### src/rtl/uart_transmitter.sv
// uart_transmitter: byte FIFO feeding an 8N1 serializer (start 0, 8 data bits
// LSB first, stop 1). tx, busy and done are registered.
// Optional build macro: UART_TX_PARITY_EN adds an even-parity bit between the
// last data bit and the stop bit (11-bit frame instead of 10).
module uart_transmitter #(
    parameter int CLKS_PER_BIT = 1,
    parameter int FIFO_DEPTH   = 4
) (
    input  logic                          clk,
    input  logic                          rst,
    input  logic [7:0]                    din,
    input  logic                          wr,
    output logic                          full,
    output logic [$clog2(FIFO_DEPTH):0]   count,
    output logic                          overflow,
    output logic                          tx,
    output logic                          busy,
    output logic                          done
);

    localparam int PW   = $clog2(FIFO_DEPTH);
    localparam int CNTW = PW + 1;
    localparam int CW   = (CLKS_PER_BIT > 1) ? $clog2(CLKS_PER_BIT) : 1;

    typedef enum logic [2:0] {
        IDLE,
        START,
        DATA,
`ifdef UART_TX_PARITY_EN
        PARITY,
`endif
        STOP
    } state_t;

    state_t          state;
    logic [7:0]      mem [FIFO_DEPTH];
    logic [PW-1:0]   wptr;
    logic [PW-1:0]   rptr;
    logic [CW-1:0]   bcnt;
    logic [2:0]      idx;
    logic [7:0]      shreg;
`ifdef UART_TX_PARITY_EN
    logic            par;
`endif

    logic            push;
    logic            pop;
    logic            bit_end;
    logic [7:0]      rdata;
    logic [CNTW-1:0] count_nxt;

    // A write is accepted only while the registered full flag is low, so a
    // same-edge pop never rescues a byte written into a full FIFO.
    assign push    = wr && !full;
    assign bit_end = (bcnt == CW'(CLKS_PER_BIT - 1));
    // Bytes leave the FIFO only on entry to START: from IDLE, or straight out
    // of the final stop-bit cycle for gap-free back-to-back frames.
    assign pop     = (count != '0) && ((state == IDLE) || (state == STOP && bit_end));
    assign rdata   = mem[rptr];

    // Next FIFO occupancy from the push/pop pair of this cycle.
    always_comb begin
        // NOTE: assigning a default first keeps a combinational block from inferring a latch.
        count_nxt = count;
        count_nxt = count + CNTW'(push) - CNTW'(pop);
    end

    // FIFO pointers, occupancy, full and sticky overflow.
    // NOTE: sequential state uses non-blocking assignments so all registers update together at the edge.
    always_ff @(posedge clk or posedge rst) begin
        if (rst) begin
            wptr     <= '0;
            rptr     <= '0;
            count    <= '0;
            full     <= 1'b0;
            overflow <= 1'b0;
        end else begin
            if (push) wptr <= wptr + PW'(1);
            if (pop)  rptr <= rptr + PW'(1);
            count    <= count_nxt;
            full     <= (count_nxt == CNTW'(FIFO_DEPTH));
            overflow <= overflow | (wr & full);
        end
    end

    // FIFO storage.
    // NOTE: the data array is deliberately not reset; occupancy and pointers alone define what is valid.
    always_ff @(posedge clk) begin
        if (push) mem[wptr] <= din;
    end

    // Serializer FSM with registered tx/busy/done and per-bit baud counter.
    always_ff @(posedge clk or posedge rst) begin
        if (rst) begin
            state <= IDLE;
            tx    <= 1'b1;
            busy  <= 1'b0;
            done  <= 1'b0;
            bcnt  <= '0;
            idx   <= '0;
            shreg <= '0;
`ifdef UART_TX_PARITY_EN
            par   <= 1'b0;
`endif
        end else begin
            done <= 1'b0;
            case (state)
                IDLE: begin
                    bcnt <= '0;
                    if (pop) begin
                        state <= START;
                        tx    <= 1'b0;
                        busy  <= 1'b1;
                        shreg <= rdata;
`ifdef UART_TX_PARITY_EN
                        par   <= ^rdata;
`endif
                    end
                end
                START: begin
                    if (bit_end) begin
                        bcnt  <= '0;
                        state <= DATA;
                        idx   <= '0;
                        tx    <= shreg[0];
                    end else begin
                        bcnt <= bcnt + CW'(1);
                    end
                end
                DATA: begin
                    if (bit_end) begin
                        bcnt <= '0;
                        if (idx == 3'd7) begin
`ifdef UART_TX_PARITY_EN
                            state <= PARITY;
                            tx    <= par;
`else
                            state <= STOP;
                            tx    <= 1'b1;
`endif
                        end else begin
                            shreg <= shreg >> 1;
                            tx    <= shreg[1];
                            idx   <= idx + 3'd1;
                        end
                    end else begin
                        bcnt <= bcnt + CW'(1);
                    end
                end
`ifdef UART_TX_PARITY_EN
                PARITY: begin
                    if (bit_end) begin
                        bcnt  <= '0;
                        state <= STOP;
                        tx    <= 1'b1;
                    end else begin
                        bcnt <= bcnt + CW'(1);
                    end
                end
`endif
                STOP: begin
                    if (bit_end) begin
                        bcnt <= '0;
                        done <= 1'b1;
                        if (pop) begin
                            state <= START;
                            tx    <= 1'b0;
                            shreg <= rdata;
`ifdef UART_TX_PARITY_EN
                            par   <= ^rdata;
`endif
                        end else begin
                            state <= IDLE;
                            busy  <= 1'b0;
                        end
                    end else begin
                        bcnt <= bcnt + CW'(1);
                    end
                end
                default: begin
                    state <= IDLE;
                    tx    <= 1'b1;
                    busy  <= 1'b0;
                    bcnt  <= '0;
                end
            endcase
        end
    end

endmodule
### config.mk
export PLATFORM = ihp-sg13g2
export DESIGN_NAME = uart_transmitter
export DESIGN_NICKNAME = d
export VERILOG_FILES = /design/src/rtl/uart_transmitter.sv
export SDC_FILE = /design/constraint.sdc
export NUM_CORES = 1
export LEC_CHECK = 0
export BUFFER_PORTS_ARGS = -buffer_cell sg13g2_buf_4
export CORE_ASPECT_RATIO = 2
export CORE_MARGIN = 24
export CORE_UTILIZATION = 36
export CTS_CLUSTER_SIZE = 5
export DETAILED_ROUTE_END_ITERATION = 8
export GPL_TIMING_DRIVEN = 0
export PLACE_DENSITY = 0.65
export SLEW_MARGIN = 10
export SYNTH_ARGS = -nofsm -noshare
export SYNTH_HDL_FRONTEND = slang
export SYNTH_SLANG_ARGS = --single-unit
### constraint.sdc
create_clock -name clk -period 1.5 [get_ports clk]
set_clock_uncertainty 0.1 [all_clocks]
set_input_delay 0.375 -clock clk [delete_from_list [all_inputs] [get_ports clk]]
set_output_delay 0.375 -clock clk [all_outputs]
set_load 0.1 [all_outputs]
==> results by group, run 1 <==
Logic synthesis
  – Post-synthesis area per instance: 23.8 µm²
  – YS warnings: 1
  – Cell type contributing the most total cell area after synthesis: sg13g2_dfrbpq_1
  – Number of distinct standard cells referenced by the synthesized netlist: 32
  – Post-synthesis mux area share: 18.7%
  – Largest family of logic cells by synthesized area: multiplexers
  – Area of the mapped netlist: 4840 µm²
  – Fraction of synthesized cell area taken by the top area cell type: 57.7%
  – Compound-gate portion of the synthesized area: 6.89%
  – Total of flip-flops plus latches after synthesis: 57
  – XOR/XNOR share of the synthesized area: 2.40%
  – Simple-gate area share of the yosys netlist: 8.62%
  – Cell types with the largest area share after synthesis: sg13g2_dfrbpq_1 (58%), sg13g2_mux2_1 (12%), sg13g2_mux4_1 (6.3%)
  – Sequential share of the synthesized area: 57.7%
  – Cells after synthesis: 203

Clock network
  – Cell at the root of the clock tree: sg13g2_buf_8
  – Clk sink count: 57
  – Inserted Clock Buffers: 17
  – Clk slew on worst S/H paths: 30 ps
  – Source-to-sink clock delay at the later pin of the worst-skew pair: 300 ps
  – Total number of H-tree levels: 4
  – Cts-stage hold buffer count: 0
  – Clock buffer depth: 2
  – TritonCTS clock tree: done

Routing
  – Number of detailed-routing iterations run before antenna repair: 4
  – First-iteration detailed-routing DRC count: 95
  – Detailed-route via count: 1689
  – Metal2 Routed Length: 4.94 mm
  – WL per Instance: 26.6 µm
  – Remaining number of nets flagged by the antenna check after routing: 0
  – DRC viols: 0
  – Amount of wire on Metal3 after detailed routing: 2.70 mm
  – Via density per instance: 5.78
  – Aggregate routed wire length: 7.78 mm
  – Routed length on Metal4: 138 µm

Global routing
  – Largest net degree at the start of global routing: 17
  – Grt ovf: 0
  – Aggregate global-route resource usage: 4.32%
  – Wire length of the first global-routing pass: 12.5 mm
  – Vias in the first global route: 1768
  – Antenna violations before repair: 0

Timing
  – Final slew viol count: 0
  – Setup Viol. Count Final: 0
  – Maximum frequency from static timing analysis: 740 MHz
  – Tmin final: 1350 ps
  – Pins over their fanout limit: 1
  – Part of the cycle the worst path needs: 90.1%
  – Final hold violation count: 0
  – Setup repair after global routing missed its margin: false
  – Final Hold Slack: 175 ps
  – Tightest slew margin relative to the limit: 80.6%
  – Slew at the pin closest to its max-slew limit: 487 ps

Die
  – Area of the die: 27600 µm²
  – Die width: 130 µm
  – Y dimension of the die: 212 µm
  – Initial cell density of the core: 37.4%
  – Site Rows: 42
  – Area of the core region: 13000 µm²
  – Count of pins on the block boundary: 19
  – Number of tap cells inserted: 0

Placed design
  – Port-buffer cells: 18
  – Placer congestion estimate: 0.452
  – Detailed-placement wirelength estimate: 5.75 mm

Min path
  – Number of instances on the worst hold path: 2
  – Type of the worst min-delay path: in -> reg

Finish
  – Final nets: 298
  – Antenna cells: 0
  – Final core utilization: 48.3%
  – Number of fillers in the final layout: 712
  – Relative area change from synthesis to final layout: 29.2%
  – Share of cells above drive strength 1: 20.2%
  – Most frequent standard cell in the layout excluding fill and tap cells: sg13g2_dfrbpq_1
  – Highest-count cells in the layout ignoring fill and taps: sg13g2_dfrbpq_1 (57), sg13g2_mux2_1 (33), sg13g2_tiehi (32), sg13g2_inv_1 (20), sg13g2_buf_4 (20)

Power and ir drop
  – Power density over cell area: 1320 nW/µm²
  – Max rail drop VDD: 5.04 mV
  – Leakage power summed over all cells: 472 nW

Job
  – Number of max-capacitance violations reported: 0

Setup path
  – Worst reg2reg path depth: 9
  – Largest driver fanout on the critical path: 8
  – WP data arrival: 1410 ps
  – Critical path capture point type: flop
  – Library cell contributing the largest single delay on the critical path: sg13g2_or3_1
  – Required time worst endpoint: 1560 ps
  – CP peak stage delay: 190 ps
  – Setup Crit Path Kind: reg -> reg
  – Kind of launch point of the worst setup path: flop
  – Critical-path cell list: buf_4 > buf_2 > or3_1 > a22oi_1 > buf_4 > buf_16 > buf_2 > nor2_2 > a22oi_1

Run status
  – Status: finished with violations
  – Violations in the final reports: max-fanout violations
-- worst max-delay path: cells and delay by family (launching register included) --
| kind | cells | cell delay, ps |
|---|---|---|
| and+or+nand+nor | 2 | 240 |
| AOI/OAI and AO/OA | 2 | 170 |
| buffers and inverters | 5 | 530 |
| DFF | 1 | 180 |
-- repair_timing --
| item | in CTS | in global routing |
|---|---|---|
| gates resized for setup | 0 | 4 |
| endpoints found under the setup margin | 6 | 8 |
| setup buffers | 3 | 3 |
| pin swaps | 1 | 2 |
-- cells by family (layout without fill, tap and decap cells) --
group | Yosys count | after routing
DFF | 57 | 57
xor gates and xnor gates | 8 | 8
AOI/OAI and AO/OA | 31 | 31
buffers and inverters | 21 | 79
muxes | 41 | 41
other | 1 | 32
and+or+nand+nor | 44 | 44
-- where the power goes --
group	switching [mW]	internal [mW]	total, mW
Combinational	1.24	1.41	2.65
Sequential	0.299	3.15	3.45
Clock	0.580	1.61	2.19
Total	2.12	6.17	8.28
-- synthesized netlist by cell type --
cell and n:
sg13g2_dfrbpq_1 57, sg13g2_mux2_1 33, sg13g2_inv_1 13, sg13g2_nand2_1 13, sg13g2_a21oi_1 11, sg13g2_a22oi_1 10, sg13g2_mux4_1 8, sg13g2_nor2_1 7
sg13g2_xnor2_1 7, sg13g2_a21o_1 5, sg13g2_nor2_2 4, sg13g2_buf_8 3, sg13g2_nor3_1 3, sg13g2_a221oi_1 2, sg13g2_and2_1 2, sg13g2_buf_16 2
sg13g2_buf_4 2, sg13g2_nand2b_2 2, sg13g2_nand3_1 2, sg13g2_nor2b_1 2, sg13g2_nor2b_2 2, sg13g2_nor3_2 2, sg13g2_o21ai_1 2, sg13g2_a21oi_2 1
sg13g2_and4_1 1, sg13g2_inv_2 1, sg13g2_nand2b_1 1, sg13g2_nand3b_1 1, sg13g2_nor4_1 1, sg13g2_or3_1 1, sg13g2_tiehi 1, sg13g2_xor2_1 1
-- metrics by stage --
stage / TNS [ps] / std cells / power, mW / area, µm² / setup WS (ps)
after CTS: 0 / 289 / 8.27 / 6210 / 25.9
after global routing: 0 / 292 / 8.69 / 6250 / 8.37
after detailed placement: -1020 / 262 / 6.02 / 5400 / -106
final: 0 / 292 / 8.28 / 6250 / 148
after floorplan: 0 / 234 / 5.42 / 5060 / 141
after global placement: -312 / 252 / 5.90 / 5330 / -34.1
-- final cells by class --
cell class                      instances  area, µm²  area share [%]
Sequential cell                        57       2790            44.7
Multi-Input combinational cell        124       1770            28.3
Inverter                               14       78.0            1.25
Buffer                                  7        191            3.05
Clock inverter                          7       38.1           0.609
Clock buffer                           17        749            12.0
Timing Repair Buffer                   34        401            6.41
Tie cell                               32        232            3.71
-- path summary, 6_finish.rpt --
| check | start | end | slack [ps] |
|---|---|---|---|
| max reg2reg | count[0]$_DFF_PP0_ | shreg[0]$_DFFE_PP0P_ | 150 |
| min | wr | overflow$_DFF_PP0_ | 170 |
| min reg2reg | overflow$_DFF_PP0_ | overflow$_DFF_PP0_ | 190 |
| max | count[0]$_DFF_PP0_ | shreg[0]$_DFFE_PP0P_ | 150 |
| max in group asynchronous | rst | shreg[6]$_DFFE_PP0P_ | 400 |
| min in group asynchronous | rst | rptr[1]$_DFFE_PP0P_ | 350 |
-- flip-flops by register name (all words and copies together), names as in the netlist, 2 cells and up --
signal  cells
mem        32
shreg       8
rptr        2
state       2
idx         3
count       3
wptr        2
-- metal layers --
layer   share of wire (%)  GRT usage [%]
Metal3                 35           5.40
Metal4                1.8              0
Metal5                  0              0
Metal2                 64           12.8
Power figures use the tool's default switching activity.
==> inputs of run 2 (changes only) <==
ABC_AREA = 1   (was not set)
PLACE_DENSITY = 0.66   (was 0.65)
==> results by group, run 2 <==
Setup path
  – Setup Crit Path Kind: reg -> reg
  – WP data arrival: 1430 ps
  – Critical path capture point type: flop
  – Required time worst endpoint: 1570 ps
  – Kind of launch point of the worst setup path: flop
  – Largest driver fanout on the critical path: 8
  – Worst reg2reg path depth: 8

Die
  – Count of pins on the block boundary: 19
  – Area of the core region: 12800 µm²
  – Area of the die: 27000 µm²
  – Site Rows: 42
  – Initial cell density of the core: 36.6%
  – Die width: 129 µm
  – Number of tap cells inserted: 0
  – Y dimension of the die: 209 µm

Timing
  – Setup Viol. Count Final: 0
  – Final slew viol count: 0
  – Tightest slew margin relative to the limit: 90.3%
  – Total Neg Setup Slack: 0 ps
  – PnR worst setup slack: 139 ps
  – Maximum frequency from static timing analysis: 735 MHz
  – Tmin final: 1360 ps
  – Pins over their fanout limit: 1
  – Part of the cycle the worst path needs: 90.7%
  – Final hold violation count: 0
  – Setup repair after global routing missed its margin: false
  – Slew at the pin closest to its max-slew limit: 242 ps

Finish
  – Number of flip-flops in the largest register: 32
  – Largest Register: mem
  – Final nets: 386
  – Relative area change from synthesis to final layout: 30.9%
  – Highest-count cells in the layout ignoring fill and taps: sg13g2_nand2_1 (75), sg13g2_dfrbpq_1 (57), sg13g2_o21ai_1 (45), sg13g2_inv_1 (35), sg13g2_tiehi (32)
  – Final core utilization: 47.9%
  – Biggest registers after layout: mem (32), shreg (8)
  – Antenna cells: 0
  – Share of cells above drive strength 1: 12.9%
  – Most frequent standard cell in the layout excluding fill and tap cells: sg13g2_nand2_1

Clock network
  – TritonCTS clock tree: done
  – Clk slew on worst S/H paths: 30 ps
  – Cts-stage hold buffer count: 0
  – Cell at the root of the clock tree: sg13g2_buf_8
  – Clk sink count: 57
  – Clock buffer depth: 2
  – Source-to-sink clock delay at the later pin of the worst-skew pair: 290 ps
  – Inserted Clock Buffers: 17
  – Total number of H-tree levels: 4

Global routing
  – Wire length of the first global-routing pass: 14.6 mm
  – Grt ovf: 0
  – Antenna violations before repair: 0
  – Aggregate global-route resource usage: 5.22%
  – Vias in the first global route: 2200
  – Largest net degree at the start of global routing: 17

Run status
  – Status: finished with violations
  – Violations in the final reports: max-fanout violations

Power and ir drop
  – Power density over cell area: 1250 nW/µm²
  – Max rail drop VDD: 7.71 mV
  – Leakage power summed over all cells: 453 nW

Logic synthesis
  – Sequential share of the synthesized area: 59.5%
  – Total of flip-flops plus latches after synthesis: 57
  – Area of the mapped netlist: 4690 µm²
  – Ranking of synthesized cells by instance count: sg13g2_nand2_1 (78), sg13g2_dfrbpq_1 (57), sg13g2_o21ai_1 (45)
  – Cell type contributing the most total cell area after synthesis: sg13g2_dfrbpq_1
  – Fraction of synthesized cell area taken by the top area cell type: 59.5%
  – Cells after synthesis: 288
  – YS warnings: 1
  – Number of distinct standard cells referenced by the synthesized netlist: 19
  – Primary FF master, synth: sg13g2_dfrbpq_1
  – Cell types with the largest area share after synthesis: sg13g2_dfrbpq_1 (60%), sg13g2_nand2_1 (12%), sg13g2_o21ai_1 (8.7%)
  – Post-synthesis area per instance: 16.3 µm²
  – Top-count cell post-synth: sg13g2_nand2_1

Routing
  – Remaining number of nets flagged by the antenna check after routing: 0
  – DRC viols: 0
  – Routed length on Metal4: 936 µm
  – Number of detailed-routing iterations run before antenna repair: 4
  – Via density per instance: 5.64
  – Aggregate routed wire length: 9.30 mm
  – First-iteration detailed-routing DRC count: 115
  – WL per Instance: 24.5 µm
  – Amount of wire on Metal3 after detailed routing: 2.77 mm
  – Detailed-route via count: 2142
  – Metal2 Routed Length: 5.60 mm

Job
  – Number of max-capacitance violations reported: 0

Min path
  – Type of the worst min-delay path: in -> reg
  – Number of instances on the worst hold path: 2

Placed design
  – Placement Setup Slack: -242 ps
  – Detailed-placement wirelength estimate: 7.27 mm
  – Placer congestion estimate: 0.449
  – Port-buffer cells: 18
## run 2: cell count changes after synthesis, sizes merged, moves of 8 or more
cell / delta
nand2: +65
a21oi: +12
o21ai: +43
mux2: -33
mux4: -8
inv: +15
## run 2: repair_timing
item	4_1_cts	5_1_grt
hold endpoints to repair	0	0
pin swaps	0	4
resized for setup	3	11
setup buffers	0	5
setup endpoints to repair	11	32
## run 2: cell families after synthesis
kind of cell | Yosys count | share of synthesized area, %
AND/OR/NAND/NOR | 101 | 16.3
flip-flops | 57 | 59.5
XOR/XNOR | 8 | 2.48
other | 1 | 0.155
buffers and inverters | 40 | 5.11
AO/OA/AOI/OAI | 81 | 16.4
## run 2: power breakdown
part           internal [mW]  switching, mW  total (mW)
Clock                   1.61          0.571        2.18
Combinational          0.766           1.34        2.11
Sequential              3.07          0.303        3.37
## run 2: final cells by class
class | instances | area, µm²
timing repair buffer | 38 | 423
inverter | 29 | 160
clock buffer | 17 | 749
clock inverter | 7 | 38.1
buffer | 10 | 78.0
fill | 776 | 6660
multi-input combinational | 190 | 1670
sequential | 57 | 2790
tie | 32 | 232
## run 2: path summary, 6_finish.rpt
path	from	to	slack, ps
max	rptr[0]$_DFFE_PP0P_	shreg[3]$_DFFE_PP0P_	140
min	wr	overflow$_DFF_PP0_	180
max reg2reg	rptr[0]$_DFFE_PP0P_	shreg[3]$_DFFE_PP0P_	140
min reg2reg	mem[2][3]$_DFFE_PP_	mem[2][3]$_DFFE_PP_	190
max in group asynchronous	rst	rptr[1]$_DFFE_PP0P_	630
min in group asynchronous	rst	wptr[1]$_DFFE_PP0P_	360
## run 2: per-stage QoR
stage                     area [µm²]  hold WS, ps  power, mW  cells
after CTS                       6070          162       7.66    375
after floorplan                 4920          166       4.77    319
after detailed placement        5290          183       5.44    352
after global routing            6140          153       8.08    380
after global placement          5180          176       5.29    337
final                           6140          177       7.66    380
## run 2: critical path, cell delays in order, from the launching register on
cell and delay [ps]:
sg13g2_dfrbpq_1 300, sg13g2_inv_1 120, sg13g2_buf_2 150, sg13g2_buf_1 120, sg13g2_buf_2 140, sg13g2_nand2_1 50, sg13g2_nand2_1 60, sg13g2_a221oi_1 140
sg13g2_a21oi_1 50
## run 2: layer usage
metal	global-route usage [%]	up-vias	share of wire, %
Metal1	-	1138	-
Metal4	0.419	0	10
Metal3	5.67	78	30
Metal2	15.9	926	60
Metal5	0	-	0
==> inputs of run 3 (changes only) <==
CORE_ASPECT_RATIO = 0.5   (was 2)
CORE_MARGIN = not set   (was 24)
==> results by group, run 3 (synthesis results as in run 2) <==
Finish
  – Biggest registers after layout: mem (32), shreg (8)
  – Highest-count cells in the layout ignoring fill and taps: sg13g2_nand2_1 (75), sg13g2_dfrbpq_1 (57), sg13g2_o21ai_1 (45), sg13g2_inv_1 (36), sg13g2_tiehi (32)
  – Post-route cell area: 6090 µm²
  – Share of cells above drive strength 1: 12.8%
  – Relative area change from synthesis to final layout: 29.9%
  – Final core utilization: 50.1%
  – Final cell count without fillers: 375
  – Antenna cells: 0
  – Most frequent standard cell in the layout excluding fill and tap cells: sg13g2_nand2_1
  – Largest Register: mem
  – Final nets: 381
  – Number of flip-flops in the largest register: 32

Timing
  – Setup Viol. Count Final: 0
  – Slew at the pin closest to its max-slew limit: 245 ps
  – Setup repair after global routing missed its margin: false
  – Tightest slew margin relative to the limit: 90.2%
  – Pins over their fanout limit: 1
  – Part of the cycle the worst path needs: 91.2%
  – Maximum frequency from static timing analysis: 731 MHz
  – Tmin final: 1370 ps
  – Final hold violation count: 0
  – Final slew viol count: 0
  – Final Hold Slack: 178 ps

Run status
  – Violations in the final reports: max-fanout violations
  – Status: finished with violations

Setup path
  – Largest driver fanout on the critical path: 8
  – Kind of launch point of the worst setup path: flop
  – Cell occurring most often along the worst timing path: sg13g2_buf_1
  – WP data arrival: 1420 ps
  – Critical path capture point type: flop
  – Worst path bufs/invs: 3
  – CP peak stage delay: 190 ps
  – Library cell contributing the largest single delay on the critical path: sg13g2_buf_1
  – Critical-path cell list: inv_1 > nand2_1 > nor2_1 > nand2_2 > buf_1 > buf_1 > o21ai_1
  – Family of cells with the greatest summed delay on the critical path: simple AND/OR/NAND/NOR gates
  – Required time worst endpoint: 1550 ps
  – Setup Crit Path Kind: reg -> reg

Power and ir drop
  – Max rail drop VDD: 17.9 mV
  – Power density over cell area: 1260 nW/µm²
  – Power dissipated by switching net loads: 2.23 mW
  – Total chip power: 7.66 mW
  – Reg power frac: 44.0%
  – Sw Ratio: 29.1%
  – Int Power: 5.42 mW
  – Comb power frac: 27.6%
  – Clock group share of total power: 28.4%
  – Leakage power summed over all cells: 422 nW

Global routing
  – Aggregate global-route resource usage: 5.68%
  – Antenna violations before repair: 0
  – Wire length of the first global-routing pass: 14.6 mm
  – Vias in the first global route: 2328
  – Grt ovf: 0
  – Largest net degree at the start of global routing: 17

Routing
  – Aggregate routed wire length: 9.01 mm
  – Number of detailed-routing iterations run before antenna repair: 4
  – Via density per instance: 5.78
  – DRC viols: 0
  – WL per Instance: 24.0 µm
  – Highest routing layer actually used: Metal4
  – Detailed-route via count: 2166
  – Routed length on Metal4: 260 µm
  – Remaining number of nets flagged by the antenna check after routing: 0
  – Amount of wire on Metal3 after detailed routing: 4.06 mm
  – Metal2 Routed Length: 4.69 mm
  – First-iteration detailed-routing DRC count: 173

Die
  – Area of the core region: 12200 µm²
  – Y dimension of the die: 116 µm
  – Initial cell density of the core: 38.6%
  – Site Rows: 20
  – Count of pins on the block boundary: 19
  – Number of tap cells inserted: 0
  – Die width: 196 µm
  – Area of the die: 22700 µm²

Min path
  – Type of the worst min-delay path: in -> reg

Placed design
  – Placed Area: 5290 µm²
  – Number of placed instances, taps included: 352
  – Detailed-placement wirelength estimate: 6.50 mm
  – Placer congestion estimate: 0.451
  – Port-buffer cells: 18

Clock network
  – Clk slew on worst S/H paths: 30 ps
  – Cts-stage hold buffer count: 0
  – TritonCTS clock tree: done
  – Inserted Clock Buffers: 17
  – Cell at the root of the clock tree: sg13g2_buf_8
  – Total number of H-tree levels: 4
  – Buffers inserted during post-CTS setup optimization: 0
  – Source-to-sink clock delay at the later pin of the worst-skew pair: 290 ps
  – Clock buffer depth: 2
  – Clk sink count: 57

Job
  – Number of max-capacitance violations reported: 0
## run 3: power groups by stage
stage               combinational [mW]  sequential [mW]  clock, mW
floorplan                         1.26             3.51          0
global placement                  1.91             3.34          0
detailed placement                2.05             3.36          0
CTS                               2.08             3.35       2.20
global route                      2.35             3.43       2.27
finish                            2.11             3.37       2.18
## run 3: path summary, 6_finish.rpt
check | from | endpoint | slack, ps | depth (start not counted)
max in group asynchronous | rst | busy$_DFFE_PP0P_ | 380 | 5
min in group asynchronous | rst | shreg[6]$_DFFE_PP0P_ | 350 | 3
min | wr | overflow$_DFF_PP0_ | 180 | 2
max reg2reg | full$_DFF_PP0_ | mem[2][6]$_DFFE_PP_ | 130 | 7
max | full$_DFF_PP0_ | mem[2][6]$_DFFE_PP_ | 130 | 7
min reg2reg | mem[2][0]$_DFFE_PP_ | mem[2][0]$_DFFE_PP_ | 190 | 2
## run 3: what timing repair did
item                       4_1_cts  5_1_grt
cloned                           0        0
resized for setup                1       11
pin swaps                        0        1
setup endpoints to repair        4       32
## run 3: per-layer routing
metal | track usage, % | vias to the layer above
Metal4 | 0.273 | 0
Metal3 | 8.92 | 43
Metal5 | 0 | -
Metal1 | - | 1128
Metal2 | 14.2 | 995
## run 3: stage by stage
step	setup WS [ps]	TNS [ps]
5_1_grt	0.270	0
3_3_place_gp	-42.0	-307
3_5_place_dp	-175	-3340
6_report	132	0
2_1_floorplan	30.2	0
4_1_cts	37.9	0
## run 3: cell type report
class	instances	area [µm²]
flip-flops and latches	57	2790
tie cells	32	232
multi-input cells	190	1660
repair buffers	33	383
plain buffers	10	78.0
clock buffers	17	749
inverters	29	158
fillers	689	6060
clock inverters	7	38.1
